--- src/rtl/eth_rx_framer.sv ---
// -----------------------------------------------------------------------------
// eth_rx_framer
//
// Ethernet receive framer. Samples one PHY symbol per m_clock edge, hunts for
// the preamble/SFD, assembles payload bytes (first symbol = low bits), checks
// length / receive errors / dribble, and buffers the frame in a show-ahead byte
// FIFO presented as a valid/ready stream with last/err flags.
//
// Optional feature: define ETH_RX_CRC_EN to check the FCS with a reflected
// CRC-32 (residue 0xDEBB20E3). Undefined, the FCS is passed through unchecked.
//
// Parameters:
//   PHY_W      symbol width: 2 (RMII), 4 (MII), 8 (GMII)
//   FIFO_DEPTH byte FIFO entries, power of 2, >= 4
//   MIN_LEN    minimum frame bytes after SFD (FCS included)
//   MAX_LEN    maximum frame bytes after SFD (FCS included)
//
// Ports:
//   m_clock    sole clock
//   p_reset    synchronous active-low reset
//   rx_dv      PHY data valid
//   rx_er      PHY receive error
//   rxd        PHY data symbol
//   out_valid  FIFO head valid
//   out_ready  consumer accepts head
//   out_data   head byte
//   out_last   head is last byte of its frame
//   out_err    frame bad (meaningful with out_last)
//   busy       framer is in PREAMBLE or DATA
//   frame_cnt  good frames written (wrapping)
//   drop_cnt   bad / empty frames (wrapping)
// -----------------------------------------------------------------------------
module eth_rx_framer #(
  parameter int PHY_W      = 4,
  parameter int FIFO_DEPTH = 16,
  parameter int MIN_LEN    = 64,
  parameter int MAX_LEN    = 1518
) (
  input  logic             m_clock,
  input  logic             p_reset,
  input  logic             rx_dv,
  input  logic             rx_er,
  input  logic [PHY_W-1:0] rxd,
  output logic             out_valid,
  input  logic             out_ready,
  output logic [7:0]       out_data,
  output logic             out_last,
  output logic             out_err,
  output logic             busy,
  output logic [15:0]      frame_cnt,
  output logic [15:0]      drop_cnt
);

  localparam int SYMS = 8 / PHY_W;
  localparam int SC_W = (SYMS > 1) ? $clog2(SYMS) : 1;
  localparam int AW   = $clog2(FIFO_DEPTH);
  localparam int CW   = AW + 1;
  localparam int BC_W = $clog2(MAX_LEN + 2);

  localparam logic [SC_W-1:0] SYM_LAST  = SC_W'(SYMS - 1);
  localparam logic [BC_W-1:0] MAX_CNT   = BC_W'(MAX_LEN);
  localparam logic [BC_W-1:0] MIN_CNT   = BC_W'(MIN_LEN);
  localparam logic [CW-1:0]   DEPTH_CNT = CW'(FIFO_DEPTH);
  localparam logic [CW-1:0]   ONE_LEFT  = CW'(FIFO_DEPTH - 1);

  typedef enum logic [1:0] {
    S_DISCARD  = 2'd0,
    S_IDLE     = 2'd1,
    S_PREAMBLE = 2'd2,
    S_DATA     = 2'd3
  } state_e;

  typedef struct packed {
    logic       err;
    logic       last;
    logic [7:0] data;
  } entry_t;

  state_e            state_q, state_d;
  logic [7:0]        sr_q, sr_d;
  logic [SC_W-1:0]   sym_cnt_q, sym_cnt_d;
  logic [BC_W-1:0]   byte_cnt_q, byte_cnt_d;
  logic [7:0]        stage_q, stage_d;
  logic              stage_vld_q, stage_vld_d;
  logic [15:0]       frame_cnt_q, frame_cnt_d;
  logic [15:0]       drop_cnt_q, drop_cnt_d;
  logic [AW-1:0]     wr_ptr_q, wr_ptr_d;
  logic [AW-1:0]     rd_ptr_q, rd_ptr_d;
  logic [CW-1:0]     count_q, count_d;
  entry_t            mem_q [FIFO_DEPTH];

  logic              do_push;
  entry_t            push_entry;
  logic              frame_end;
  logic              frame_bad;
  logic              pop;
  logic              crc_bad;
  entry_t            head;

  // ---------------------------------------------------------------------------
  // Optional FCS check: reflected CRC-32, one bit per received data bit.
  // ---------------------------------------------------------------------------
`ifdef ETH_RX_CRC_EN
  logic [31:0] crc_q, crc_d, crc_next;

  always_comb begin
    crc_next = crc_q;
    for (int i = 0; i < PHY_W; i++) begin
      if (crc_next[0] ^ rxd[i]) crc_next = (crc_next >> 1) ^ 32'hEDB8_8320;
      else                      crc_next = crc_next >> 1;
    end
  end

  assign crc_bad = (crc_q != 32'hDEBB_20E3);
`else
  assign crc_bad = 1'b0;
`endif

  // ---------------------------------------------------------------------------
  // FIFO read side (show-ahead). Outputs read as zero while empty.
  // ---------------------------------------------------------------------------
  assign out_valid = (count_q != '0);
  assign pop       = out_valid & out_ready;
  assign head      = mem_q[rd_ptr_q];
  assign out_data  = out_valid ? head.data : 8'h00;
  assign out_last  = out_valid & head.last;
  assign out_err   = out_valid & head.err;

  assign busy      = (state_q == S_PREAMBLE) || (state_q == S_DATA);
  assign frame_cnt = frame_cnt_q;
  assign drop_cnt  = drop_cnt_q;

  // ---------------------------------------------------------------------------
  // Next-state logic
  // ---------------------------------------------------------------------------
  // NOTE: every variable gets a default first so no path can infer a latch.
  always_comb begin
    state_d     = state_q;
    sr_d        = sr_q;
    sym_cnt_d   = sym_cnt_q;
    byte_cnt_d  = byte_cnt_q;
    stage_d     = stage_q;
    stage_vld_d = stage_vld_q;
    frame_cnt_d = frame_cnt_q;
    drop_cnt_d  = drop_cnt_q;
`ifdef ETH_RX_CRC_EN
    crc_d       = crc_q;
`endif
    do_push         = 1'b0;
    push_entry      = '0;
    push_entry.data = stage_q;
    frame_end       = 1'b0;
    frame_bad       = 1'b0;

    // New symbols enter at the top so the first symbol ends up in the low bits.
    if (rx_dv) sr_d = 8'({rxd, sr_q} >> PHY_W);

    unique case (state_q)
      S_DISCARD: begin
        if (!rx_dv) state_d = S_IDLE;
      end
      S_IDLE: begin
        if (rx_dv) state_d = S_PREAMBLE;
      end
      S_PREAMBLE: begin
        if (!rx_dv) begin
          state_d = S_IDLE;
        end else if (rx_er) begin
          state_d = S_DISCARD;
        end else if (sr_d == 8'hD5) begin
          state_d     = S_DATA;
          sym_cnt_d   = '0;
          byte_cnt_d  = '0;
          stage_vld_d = 1'b0;
`ifdef ETH_RX_CRC_EN
          crc_d       = '1;
`endif
        end
      end
      S_DATA: begin
        if (!rx_dv) begin
          // End of frame: flush the staged byte as the last entry.
          frame_end = 1'b1;
          state_d   = S_IDLE;
          frame_bad = (sym_cnt_q != '0) || (byte_cnt_q < MIN_CNT) || crc_bad;
          if (stage_vld_q) begin
            do_push         = 1'b1;
            push_entry.last = 1'b1;
            push_entry.err  = frame_bad;
          end else begin
            frame_bad = 1'b1;
          end
        end else if (rx_er) begin
          frame_end = 1'b1;
          frame_bad = 1'b1;
          state_d   = S_DISCARD;
          if (stage_vld_q) begin
            do_push         = 1'b1;
            push_entry.last = 1'b1;
            push_entry.err  = 1'b1;
          end
        end else begin
`ifdef ETH_RX_CRC_EN
          crc_d = crc_next;
`endif
          if (sym_cnt_q == SYM_LAST) begin
            sym_cnt_d = '0;
            if (byte_cnt_q == MAX_CNT) begin
              // Byte MAX_LEN+1 arrived: the staged byte closes the frame as bad.
              frame_end       = 1'b1;
              frame_bad       = 1'b1;
              state_d         = S_DISCARD;
              do_push         = stage_vld_q;
              push_entry.last = 1'b1;
              push_entry.err  = 1'b1;
            end else begin
              // The one-byte staging delay lets the final byte carry last=1.
              do_push     = stage_vld_q;
              stage_d     = sr_d;
              stage_vld_d = 1'b1;
              byte_cnt_d  = byte_cnt_q + BC_W'(1);
            end
          end else begin
            sym_cnt_d = sym_cnt_q + SC_W'(1);
          end
        end
      end
      default: state_d = S_DISCARD;
    endcase

    // Overflow guard on registered occupancy: the last free slot terminates
    // the frame as bad, and a full FIFO accepts nothing.
    if (do_push && (count_q == DEPTH_CNT)) begin
      do_push   = 1'b0;
      frame_end = 1'b1;
      frame_bad = 1'b1;
    end else if (do_push && (count_q == ONE_LEFT)) begin
      push_entry.last = 1'b1;
      push_entry.err  = 1'b1;
      frame_end       = 1'b1;
      frame_bad       = 1'b1;
    end

    if (frame_end) begin
      stage_vld_d = 1'b0;
      if (state_d == S_DATA) state_d = S_DISCARD;
      if (frame_bad) drop_cnt_d  = drop_cnt_q + 16'd1;
      else           frame_cnt_d = frame_cnt_q + 16'd1;
    end
  end

  assign wr_ptr_d = do_push ? wr_ptr_q + AW'(1) : wr_ptr_q;
  assign rd_ptr_d = pop     ? rd_ptr_q + AW'(1) : rd_ptr_q;
  assign count_d  = count_q + CW'(do_push) - CW'(pop);

  // ---------------------------------------------------------------------------
  // State registers
  // ---------------------------------------------------------------------------
  // NOTE: sequential state uses non-blocking assignments so all flops update
  // together from values sampled before the edge.
  always_ff @(posedge m_clock) begin
    if (!p_reset) begin
      state_q     <= S_DISCARD;
      sr_q        <= '0;
      sym_cnt_q   <= '0;
      byte_cnt_q  <= '0;
      stage_q     <= '0;
      stage_vld_q <= 1'b0;
      frame_cnt_q <= '0;
      drop_cnt_q  <= '0;
      wr_ptr_q    <= '0;
      rd_ptr_q    <= '0;
      count_q     <= '0;
`ifdef ETH_RX_CRC_EN
      crc_q       <= '1;
`endif
    end else begin
      state_q     <= state_d;
      sr_q        <= sr_d;
      sym_cnt_q   <= sym_cnt_d;
      byte_cnt_q  <= byte_cnt_d;
      stage_q     <= stage_d;
      stage_vld_q <= stage_vld_d;
      frame_cnt_q <= frame_cnt_d;
      drop_cnt_q  <= drop_cnt_d;
      wr_ptr_q    <= wr_ptr_d;
      rd_ptr_q    <= rd_ptr_d;
      count_q     <= count_d;
`ifdef ETH_RX_CRC_EN
      crc_q       <= crc_d;
`endif
    end
  end

  // NOTE: FIFO storage is deliberately not reset; the head is only visible
  // through out_valid, which derives from the reset occupancy count.
  always_ff @(posedge m_clock) begin
    if (p_reset && do_push) mem_q[wr_ptr_q] <= push_entry;
  end

endmodule

--- config.mk ---
export PLATFORM = asap7
export DESIGN_NAME = eth_rx_framer
export DESIGN_NICKNAME = d
export VERILOG_FILES = /design/src/rtl/eth_rx_framer.sv
export SDC_FILE = /design/constraint.sdc
export NUM_CORES = 1
export LEC_CHECK = 0
export BUFFER_PORTS_ARGS = -buffer_cell BUFx4_ASAP7_75t_R
export CORE_MARGIN = 1
export CORE_UTILIZATION = 40
export CORNER = BC
export DETAILED_ROUTE_END_ITERATION = 16
export PLACE_DENSITY_LB_ADDON = 0.25
export SYNTH_ARGS = -nofsm -noshare
export SYNTH_HDL_FRONTEND = slang
export SYNTH_SLANG_ARGS = --single-unit
--- constraint.sdc ---
# times in ps, capacitances in fF
create_clock -name m_clock -period 245 [get_ports m_clock]
set_input_delay 49 -clock m_clock [delete_from_list [all_inputs] [get_ports m_clock]]
set_output_delay 49 -clock m_clock [all_outputs]
set_load 3 [all_outputs]
# == After elaboration in Yosys (flattened, before gate mapping) ==
# Memories as Yosys holds them, arrays and structs flattened. A register that Yosys moved wholly into a read port is not among the register bits.
# Cells that the tools add are included.
# op_classes
add_sub_neg,8
n_lt_le_gt_ge,1
n_eq_ne,15
n_mux,65
n_bitwise,7
n_reduce_logical,14
# op_table
operator,n
11-bit two-way mux,7
2-bit two-way mux,20
16-bit by 1-bit adder with 16-bit output (second input constant),2
1-bit two-way mux,30
11-bit one-hot mux with 2 select lines,1
8-bit two-way mux,2
2-bit != test (second input constant),6
11-bit by 1-bit adder with 11-bit output (second input constant),1
11-bit == test (second input constant),1
11-bit by 7-bit less-than comparator with 1-bit output (second input constant),1
4-bit by 1-bit adder with 4-bit output (second input constant),2
8-bit == test (second input constant),1
4-bit two-way mux,2
2-bit one-hot mux with 4 select lines,1
8-bit AND reduction,1
2-bit == test (second input constant),3
6-bit AND reduction,1
5-bit by 1-bit adder with 5-bit output,1
5-bit by 4-bit == test with 1-bit output (second input constant),1
5-bit == test (second input constant),1
5-bit AND reduction,1
5-bit nonzero test,1
5-bit by 1-bit subtractor with 5-bit output,1
1-bit NOT,4
11 further kinds,18
# totals
regBits,76
ramBits,160
inputBits,9
out_inout_bits,44
wordCells,122
mem_count,1
# mem_list
memory,words,word_bits,read_ports,rd_ports_with_merged_regs,write_ports,line_no,text
mem_q,16,10,1,1,1,90,entry_t mem_q [FIFO_DEPTH];

# == Logic depth before layout (Yosys ltp) ==
# Gate-level depths: netlist of the first run.
# logic_depth
depth_word,10
ltp_mapped,11
mapped_depth_nobuf,10

# == Worst setup path before layout of the first run ==
# Ideal clock, no wire load.
# synth_path
path_kind,register -> register
from,register count_q[1]
to,register count_q[2]
setup_time_ps,15.0
arrival_time_ps,266.2
t_required_ps,230.0
slack_ps,-36.3
stages_incl_launch_ff,10
n_path_buf,0
period_less_slack_ps,281.3
path_cell_list,DFFHQNx1 -> AND4x1 -> NAND2x1 -> NAND2x1 -> XNOR2x2 -> AND2x2 -> FAx1 -> XNOR2x2 -> XNOR2x2 -> AND2x2
# synth_between
elab_chain_len,5
elab_cells_between_ends,7
cone_classes,add/sub (2); eq/ne (1); mux (1); bitwise (1); reduce/logical (2)
# synth_lines
item,line_no,text
start: declaration,89,"logic [CW-1:0] count_q, count_d;"
start signal: assignment,288,count_q <= count_d;
5-bit == test,233,if (do_push && (count_q == DEPTH_CNT)) begin
1-bit logical AND,233,
1-bit two-way mux,233,
5-bit by 1-bit adder with 5-bit output,254,assign count_d = count_q + CW'(do_push) - CW'(pop);
5-bit by 1-bit subtractor with 5-bit output (*),254,
# Every way passes the cells marked *; elsewhere a longest branch is shown, timed or not.
# A chain may end at the register's enable or synchronous reset.

==> results of run 1 <==
-- final timing paths --
kind | cells past startpoint | startpoint | to | slack [ps]
min reg2reg | 1 | mem_q[5][1] | mem_q[5][1] | 38
max | 8 | flop | out_data[7] | -88
max reg2reg | 10 | count_q[1] | count_q[2] | -2
min | 3 | rxd[1] | sr_q[5] | 6
-- critical path, cell delays in order (launching register included) --
cell and delay, ps:
DFFHQNx3 56, BUFx12f 19, BUFx6f 19, NAND2x1 6
OA211x2 25, OR3x1 25, AND3x1 15, OA21x2 16
BUFx4 19
-- registers in the layout, summed over array words and instances (netlist names), named ones only --
register,count
count_q,5
sym_cnt_q,1
state_q,2
sr_q,8
rd_ptr_q,4
frame_cnt,16
mem_q,160
stage_vld_q,1
byte_cnt_q,11
stage_q,8
drop_cnt,16
wr_ptr_q,4
-- synthesized netlist by cell type, types with 2 or more instances --
| library cell | instances |
|---|---|
| DFFHQNx1 | 240 |
| NAND2x1 | 183 |
| INVx1 | 147 |
| OA211x2 | 116 |
| BUFx2 | 109 |
| OA21x2 | 106 |
| AND2x2 | 85 |
| AND3x1 | 74 |
| AOI21x1 | 69 |
| OR3x1 | 67 |
| AO21x1 | 39 |
| OAI21x1 | 32 |
| NOR2x1 | 18 |
| OR4x1 | 18 |
| OR2x2 | 17 |
| XNOR2x2 | 17 |
| OR5x1 | 12 |
| AND5x1 | 9 |
| AND4x1 | 6 |
| OR4x2 | 5 |
| BUFx3 | 4 |
| OR3x4 | 4 |
| AO32x1 | 3 |
| OA31x2 | 2 |
-- through the flow --
stage                     instance area, um2   util  power [mW]  hold slack [ps]  setup WS (ps)
after floorplan                          174      -        2.62             36.5          -9.34
after global placement                   187  0.439        2.92             37.3          -3.12
after detailed placement                 187  0.439        2.93             37.6          -4.52
after CTS                                196  0.459        4.21             1.20          -88.6
after global routing                     196  0.460        4.31            0.789          -98.2
final                                    196  0.460        4.20             5.65          -88.1
-- metal layers --
| metal | vias up | global-route usage | routed length (um) |
|---|---|---|---|
| M1 | 4861 | - | - |
| M5 | 0 | 0.0128 | 61 |
| M4 | 64 | 0.0182 | 250 |
| M7 | - | 0 | 0 |
| M6 | 0 | 0 | 0 |
| M2 | 6607 | 0.193 | 1490 |
| M3 | 449 | 0.161 | 1710 |
-- power groups by stage --
| stage | Sequential [mW] | Combinational (mW) | Clock [mW] |
|---|---|---|---|
| 6_report | 1.55 | 1.40 | 1.25 |
| 5_1_grt | 1.55 | 1.45 | 1.32 |
| 4_1_cts | 1.55 | 1.39 | 1.27 |
| 3_5_place_dp | 1.60 | 1.33 | 0 |
| 3_3_place_gp | 1.60 | 1.33 | 0 |
| 2_1_floorplan | 1.60 | 1.01 | 0 |
-- area by class of cell --
type	count	share of cell area
Clock buffer	47	0.0355
Tap cell	152	0.0226
Sequential cell	240	0.357
Timing Repair Buffer	170	0.0950
Multi-Input combinational cell	889	0.456
Inverter	147	0.0329
Clock inverter	1	0.000595
-- cells by family after synthesis --
group / share of synthesized area
compound gates: 0.235
xor+xnor: 0.0166
buf+inv: 0.0855
flops: 0.402
simple gates: 0.259
fa+ha+maj: 0.00117
-- what timing repair did --
| item | in CTS | in global routing |
|---|---|---|
| gates cloned | 1 | 0 |
| resized for setup | 22 | 4 |
| endpoints found under the setup margin | 11 | 13 |
| setup buffers | 0 | 2 |
| pin swaps | 4 | 2 |
| hold endpoints to repair | 3 | 0 |
| hold buffers | 2 | 0 |
==> results.cfg, run 1 <==
[critical_path]
crit_path_end_kind = primary output
crit_path_start_kind = flop
cp.arrival_ps = 284
cp_max_fo = 14
critPathRequiredTime_ps = 196
worst-setup-path-type = reg -> out

[drt]
ant_nets = 0
drt-initial-drc-count = 342
wirelength_um = 3510
drc = 0
num_vias = 11981
drt_pass1_iterations = 4
via_per_inst = 7.28
wl_per_cell_um = 2.13

[logic_synthesis]
postSynth.asyncResetShare = 0
ys_ff_latch = 240
synth_flop_cell = DFFHQNx1
syn_nets = 1400
yosys_warnings = 1
synth_cells = 1390
synth_seq_area_share = 0.402
synthDistinctLibCells = 32
synth_top_area_share = 0.402
synth_area_um2 = 174
syn-mean-instance-area_um2 = 0.125
yosys.area.top_type = DFFHQNx1
ys_top_cells_by_area = DFFHQNx1 (40%), NAND2x1 (9.2%), OA211x2 (7.8%)

[global_route]
grt.total_usage = 0.0794
grt_max_degree = 75
grt_pass1_wl_um = 5490
overflow = 0
first_global_vias = 10719

[sta]
setup_ws_ps = -88.1
post-route-period-util = 1.36
worst_slew_pin_slew_ps = 153
finalSetupViolations = 12
max_freq_ghz = 3.00
timing_hold_violations_final = 0
min_period_ps = 333
finClkSkew_ps = 6.98
slew_headroom = 0.521
tns_ps = -853
drv_slew = 0
rsz0062_at_grt = true

[die]
dieHeight_um = 22.9
ios = 53
die-area_um2 = 522
rows = 76
die_w_um = 22.9
start_util = 0.408
core-area_um2 = 427

[finish]
area_growth_pct = 12.7
final-seq-area_um2 = 70.0
final_cell_mix = DFFHQNx1 (237), NAND2x1 (178), INVx1 (146), OA211x2 (116), OA21x2 (106)
final_common_cell = DFFHQNx1
diodes = 0
fin_nets = 1487
fin_cells = 1646
drive_above_1_share = 0.392
multi_input_comb_area_um2 = 89.4
fillers = 2144

[status]
violations = negative setup slack
status = finished with violations

[pwr]
clkPwrFrac = 0.298
power_switching_mw = 1.14
ir_drop_mv = 15.7
comb_power_share = 0.333
pwr_density_cell_nw_per_um2 = 21400
p_int_mw = 3.06
leakage_nw = 151
switching_share = 0.271
seqPwrFrac = 0.369

[clock_tree]
cts_tree = built
clock_latency_ps = 78
ctsLongestPathBuffers = 3
clk_pin_slew_ps = 12
clock-sinks = 240
ctsHtreeMaxLevel = 1
cts_made_buffers = 29
clockRootBuffer = BUFx4

[place]
placed_cells = 1593
dp.final_hpwl_um = 2500
portBuffers = 52
gp_congestion = 0.555

[flow_run]
cap_violations = 0

[min_path]
hold_class = in -> reg
(Power assumes the default switching activity.)
==> run 2, diff against run 1 <==
--- a/config.mk
+++ b/config.mk
@@ -7,9 +7,10 @@
 export LEC_CHECK = 0
 export BUFFER_PORTS_ARGS = -buffer_cell BUFx4_ASAP7_75t_R
 export CORE_MARGIN = 1
-export CORE_UTILIZATION = 40
+export CORE_UTILIZATION = 56
 export CORNER = BC
 export DETAILED_ROUTE_END_ITERATION = 16
+export MAX_ROUTING_LAYER = M5
 export PLACE_DENSITY_LB_ADDON = 0.25
 export SYNTH_ARGS = -nofsm -noshare
 export SYNTH_HDL_FRONTEND = slang
==> run 2 against run 1 <==
Against the previous run:
- total power shrank 0.90%
- register-to-register slack improved by 4 ps
- the flow still finishes with violations (negative setup slack)
- critical endpoint is now out_data[3]
- sequential power is essentially flat
- maximum frequency rose by 1.8%
- largest cell class unchanged
- utilization grew 18 points
- combinational power barely moved
- highest routed layer unchanged
- sequential share of layout area grew 0.29 points
==> results.cfg, run 2 (synthesized netlist as in run 1, its figures left out) <==
[min_path]
hold_class = in -> reg

[global_route]
first_global_vias = 10879
grt_max_degree = 73
grt.total_usage = 0.137
overflow = 0
grt_pass1_wl_um = 5400

[drt]
wl_m3_um = 1690
num_vias = 12144
wl_m4_um = 273
wl_per_cell_um = 2.10
via_per_inst = 7.51
drc = 0
m2Wirelength_um = 1370
drt_pass1_iterations = 4
drt-initial-drc-count = 310
ant_nets = 0
wirelength_um = 3400

[sta]
finClkSkew_ps = 5.77
post-route-period-util = 1.34
timing_hold_violations_final = 0
min_period_ps = 327
rsz0062_at_grt = true
hold_slack_ps = 7.70
worst_slew_pin_slew_ps = 156
setup_ws_ps = -82.4
max_freq_ghz = 3.05
drv_slew = 0
slew_headroom = 0.513
finalSetupViolations = 11

[pwr]
leakage_nw = 150
total_power_mw = 4.16
switching_share = 0.272
seqPwrFrac = 0.372
power_switching_mw = 1.13
clkPwrFrac = 0.293
ir_drop_mv = 6.93
comb_power_share = 0.335
p_int_mw = 3.03
pwr_density_cell_nw_per_um2 = 21400

[critical_path]
cp_max_fo = 14
cp_slowest_cell = DFFHQNx3
cp_cell_sequence = BUFx12f -> BUFx12f -> NAND2x1 -> OA211x2 -> OR3x1 -> AND3x1 -> OA21x2 -> BUFx4
crit_path_end_kind = primary output
critPathRequiredTime_ps = 196
crit_buf_inv = 3
cpMostUsedCell = BUFx12f
cpPeakStageDelay_ps = 55
cp.arrival_ps = 278
crit_path_start_kind = flop
cp_top_family = buffers and inverters
worst-setup-path-type = reg -> out

[die]
dieHeight_um = 19.6
rows = 64
die_w_um = 19.6
start_util = 0.573
core-area_um2 = 303
ios = 53
die-area_um2 = 385

[clock_tree]
ctsHtreeMaxLevel = 1
cts_made_buffers = 28
clk_pin_slew_ps = 13
clock-sinks = 240
clockRootBuffer = BUFx4
clock_latency_ps = 75
ctsLongestPathBuffers = 3
cts_tree = built

[flow_run]
cap_violations = 0

[place]
gp_congestion = 0.616
dp_slack_ps = -4.92
placed_area_um2 = 186
portBuffers = 52
dp.final_hpwl_um = 2340
placed_cells = 1560

[status]
status = finished with violations
violations = negative setup slack

[finish]
fin_nets = 1477
final_design_area_no_fill_um2 = 194
final_common_cell = DFFHQNx1
diodes = 0
fin_cells = 1617
area_growth_pct = 11.8
final_cell_mix = DFFHQNx1 (237), NAND2x1 (179), INVx1 (146), OA211x2 (116), OA21x2 (106)
regMostFlops = mem_q
drive_above_1_share = 0.389
largest_register_ffs = 160
==> run 2: cell types whose count changed in the layout (fill, tap and decap cells not counted), sizes merged <==
cell / before / now
BUF: 217 / 213
INV: 148 / 147
==> run 2: final timing paths <==
kind / start / endpoint / slack [ps] / depth (start not counted)
setup / recovery: flop / out_data[3] / -82 / 8
hold / removal: p_reset / wr_ptr_q[1] / 8 / 3
setup reg to reg: state_q[0] / count_q[2] / 2 / 9
hold reg to reg: mem_q[12][4] / mem_q[12][4] / 38 / 1
==> run 2: worst reg2reg max path: cells and delay by family (launching register included) <==
kind	cells	stage delay (ps)
xor+xnor	3	78
simple gates	4	56
flops	1	48
compound gates	1	27
fa+ha+maj	1	25
==> run 2: routing by layer <==
metal	global-route usage	vias up	part of all wire
M1	-	4846	-
M2	0.262	6635	0.40
M3	0.218	600	0.50
M4	0.0149	63	0.080
M5	0.0154	0	0.019
M6	-	0	0
M7	-	-	0
==> run 2: through the flow <==
| step | setup TNS (ps) | utilization |
|---|---|---|
| floorplan | -17.1 | - |
| global placement | -50.0 | 0.613 |
| detailed placement | -75.7 | 0.613 |
| CTS | -795 | 0.640 |
| global route | -893 | 0.641 |
| finish | -801 | 0.641 |
==> run 2: layout make-up <==
cell class	instances	area [um2]
Inverter	147	6.44
Fill cell	1557	109
Clock buffer	52	7.10
Tap cell	128	3.73
Multi-Input combinational cell	889	89.4
Sequential cell	240	70.0
Timing Repair Buffer	161	17.8
==> run 2: timing repair <==
action | CTS | global route
endpoints found under the hold margin | 4 | 0
setup buffers | 3 | 1
setup endpoints to repair | 11 | 26
hold buffers | 1 | 0
pin swaps | 2 | 0
gates resized for setup | 9 | 6
==> run 2: power groups by stage <==
| stage | combinational, mW | clock, mW | sequential (mW) |
|---|---|---|---|
| finish | 1.39 | 1.22 | 1.55 |
| global route | 1.44 | 1.28 | 1.55 |
| CTS | 1.37 | 1.23 | 1.55 |
| detailed placement | 1.33 | 0 | 1.60 |
| global placement | 1.32 | 0 | 1.60 |
| floorplan | 1.01 | 0 | 1.60 |
==> run 3, diff against run 2 <==
--- a/config.mk
+++ b/config.mk
@@ -7,7 +7,7 @@
 export LEC_CHECK = 0
 export BUFFER_PORTS_ARGS = -buffer_cell BUFx4_ASAP7_75t_R
 export CORE_MARGIN = 1
-export CORE_UTILIZATION = 56
+export CORE_UTILIZATION = 51
 export CORNER = BC
 export DETAILED_ROUTE_END_ITERATION = 16
 export MAX_ROUTING_LAYER = M5
==> run 3 against run 2 <==
Against the previous run:
- the run still ends with negative setup slack unresolved
- via count fell by 1.2%
- largest power group unchanged
- maximum frequency is 0.78% higher
- routed wire length up 1.1%
- clock power about the same
- worst setup slack improved by 2.5 ps
- cell count up 0.80%
- total power increased by 1.5%
- utilization down 6.3 points
==> results.cfg, run 3 (synthesized netlist as in run 1, its figures left out) <==
[status]
status = finished with violations
violations = negative setup slack

[finish]
final_common_cell = DFFHQNx1
utilization = 0.579
final_cell_mix = DFFHQNx1 (237), NAND2x1 (179), INVx1 (145), OA211x2 (116), OA21x2 (106)
largest_register_ffs = 160
drive_above_1_share = 0.392
fillers = 1749
fin_nets = 1483
regMostFlops = mem_q
area_growth_pct = 12.5
diodes = 0

[sta]
min_period_ps = 325
worst_slew_pin_slew_ps = 142
setup_ws_ps = -79.8
finalSetupViolations = 12
rsz0062_at_grt = true
slew_headroom = 0.558
max_freq_ghz = 3.08
finClkSkew_ps = 6.28
timing_hold_violations_final = 0
drv_slew = 0
hold_slack_ps = 8.93
post-route-period-util = 1.33

[drt]
via_per_inst = 7.36
wirelength_um = 3430
wl_per_cell_um = 2.11
drt-initial-drc-count = 254
wl_m3_um = 1660
num_vias = 11997
drc = 0
m2Wirelength_um = 1450
drt_pass1_iterations = 4
wl_m4_um = 276
ant_nets = 0

[place]
dp.final_hpwl_um = 2420
gp_congestion = 0.613
dp_slack_ps = -4.86
portBuffers = 52

[critical_path]
cp.arrival_ps = 276
crit_path_end_kind = primary output
worst-setup-path-type = reg -> out
critPathRequiredTime_ps = 196
crit_path_start_kind = flop
cp_max_fo = 24

[global_route]
grt_pass1_wl_um = 5420
overflow = 0
grt.total_usage = 0.129
grt_max_degree = 50
first_global_vias = 10933

[pwr]
power_switching_mw = 1.14
clkPwrFrac = 0.296
comb_power_share = 0.337
ir_drop_mv = 7.32
p_int_mw = 3.08
seqPwrFrac = 0.366
leakage_nw = 151
total_power_mw = 4.22
pwr_density_cell_nw_per_um2 = 21600
switching_share = 0.270

[die]
rows = 68
die_w_um = 20.5
ios = 53
core-area_um2 = 338
dieHeight_um = 20.5
die-area_um2 = 419
start_util = 0.514

[clock_tree]
clk_pin_slew_ps = 13
ctsLongestPathBuffers = 3
cts_tree = built
cts_made_buffers = 28
clock-sinks = 240
ctsHtreeMaxLevel = 1
clockRootBuffer = BUFx4
clock_latency_ps = 75

[min_path]
hold_class = in -> reg

[flow_run]
cap_violations = 0
-- run 3: metal layers --
layer / GRT usage / share of wire
M2: 0.249 / 0.42
M3: 0.200 / 0.48
M4: 0.0170 / 0.080
M5: 0.0140 / 0.016
M6: - / 0
M7: - / 0
-- run 3: area by class of cell --
class / instances / area (um2) / area share
Sequential cell: 240 / 70.0 / 0.358
Tap cell: 136 / 3.97 / 0.0203
Inverter: 147 / 6.46 / 0.0330
Timing Repair Buffer: 167 / 18.6 / 0.0949
Multi-Input combinational cell: 889 / 89.4 / 0.457
Clock buffer: 51 / 7.22 / 0.0369
-- run 3: power by group through the flow --
stage          combinational, mW  sequential [mW]  clock, mW
2_1_floorplan               1.01             1.60          0
3_3_place_gp                1.32             1.60          0
3_5_place_dp                1.33             1.60          0
4_1_cts                     1.42             1.55       1.25
5_1_grt                     1.47             1.55       1.31
6_report                    1.42             1.55       1.25
-- run 3: worst max-delay path, cell delays in order, from the launching register on --
cell and delay (ps):
DFFHQNx3 50, BUFx6f 19, BUFx12f 19, NAND2x1 7, OA211x2 26, OR3x1 21, AND3x1 14, OA21x2 17
BUFx4 20
-- run 3: repair_timing --
action,4_1_cts,5_1_grt
hold buffers,1,0
gates cloned,0,1
pin swaps,3,1
hold endpoints to repair,3,0
setup endpoints to repair,11,19
setup buffers,5,1
resized for setup,22,4
-- run 3: through the flow --
step	cell area, um2	cells	TNS [ps]
after floorplan	174	1390	-17.1
after global placement	187	1572	-13.4
after detailed placement	187	1572	-39.5
after CTS	195	1628	-773
after global routing	196	1630	-892
final	196	1630	-778
-- run 3: path summary, 6_finish.rpt --
path / startpoint / depth (start not counted) / slack, ps / to
max: flop / 8 / -80 / out_data[1]
min: rx_dv / 3 / 9 / state_q[1]
max reg2reg: count_q[1] / 10 / -4 / count_q[2]
min reg2reg: mem_q[4][4] / 1 / 38 / mem_q[4][4]
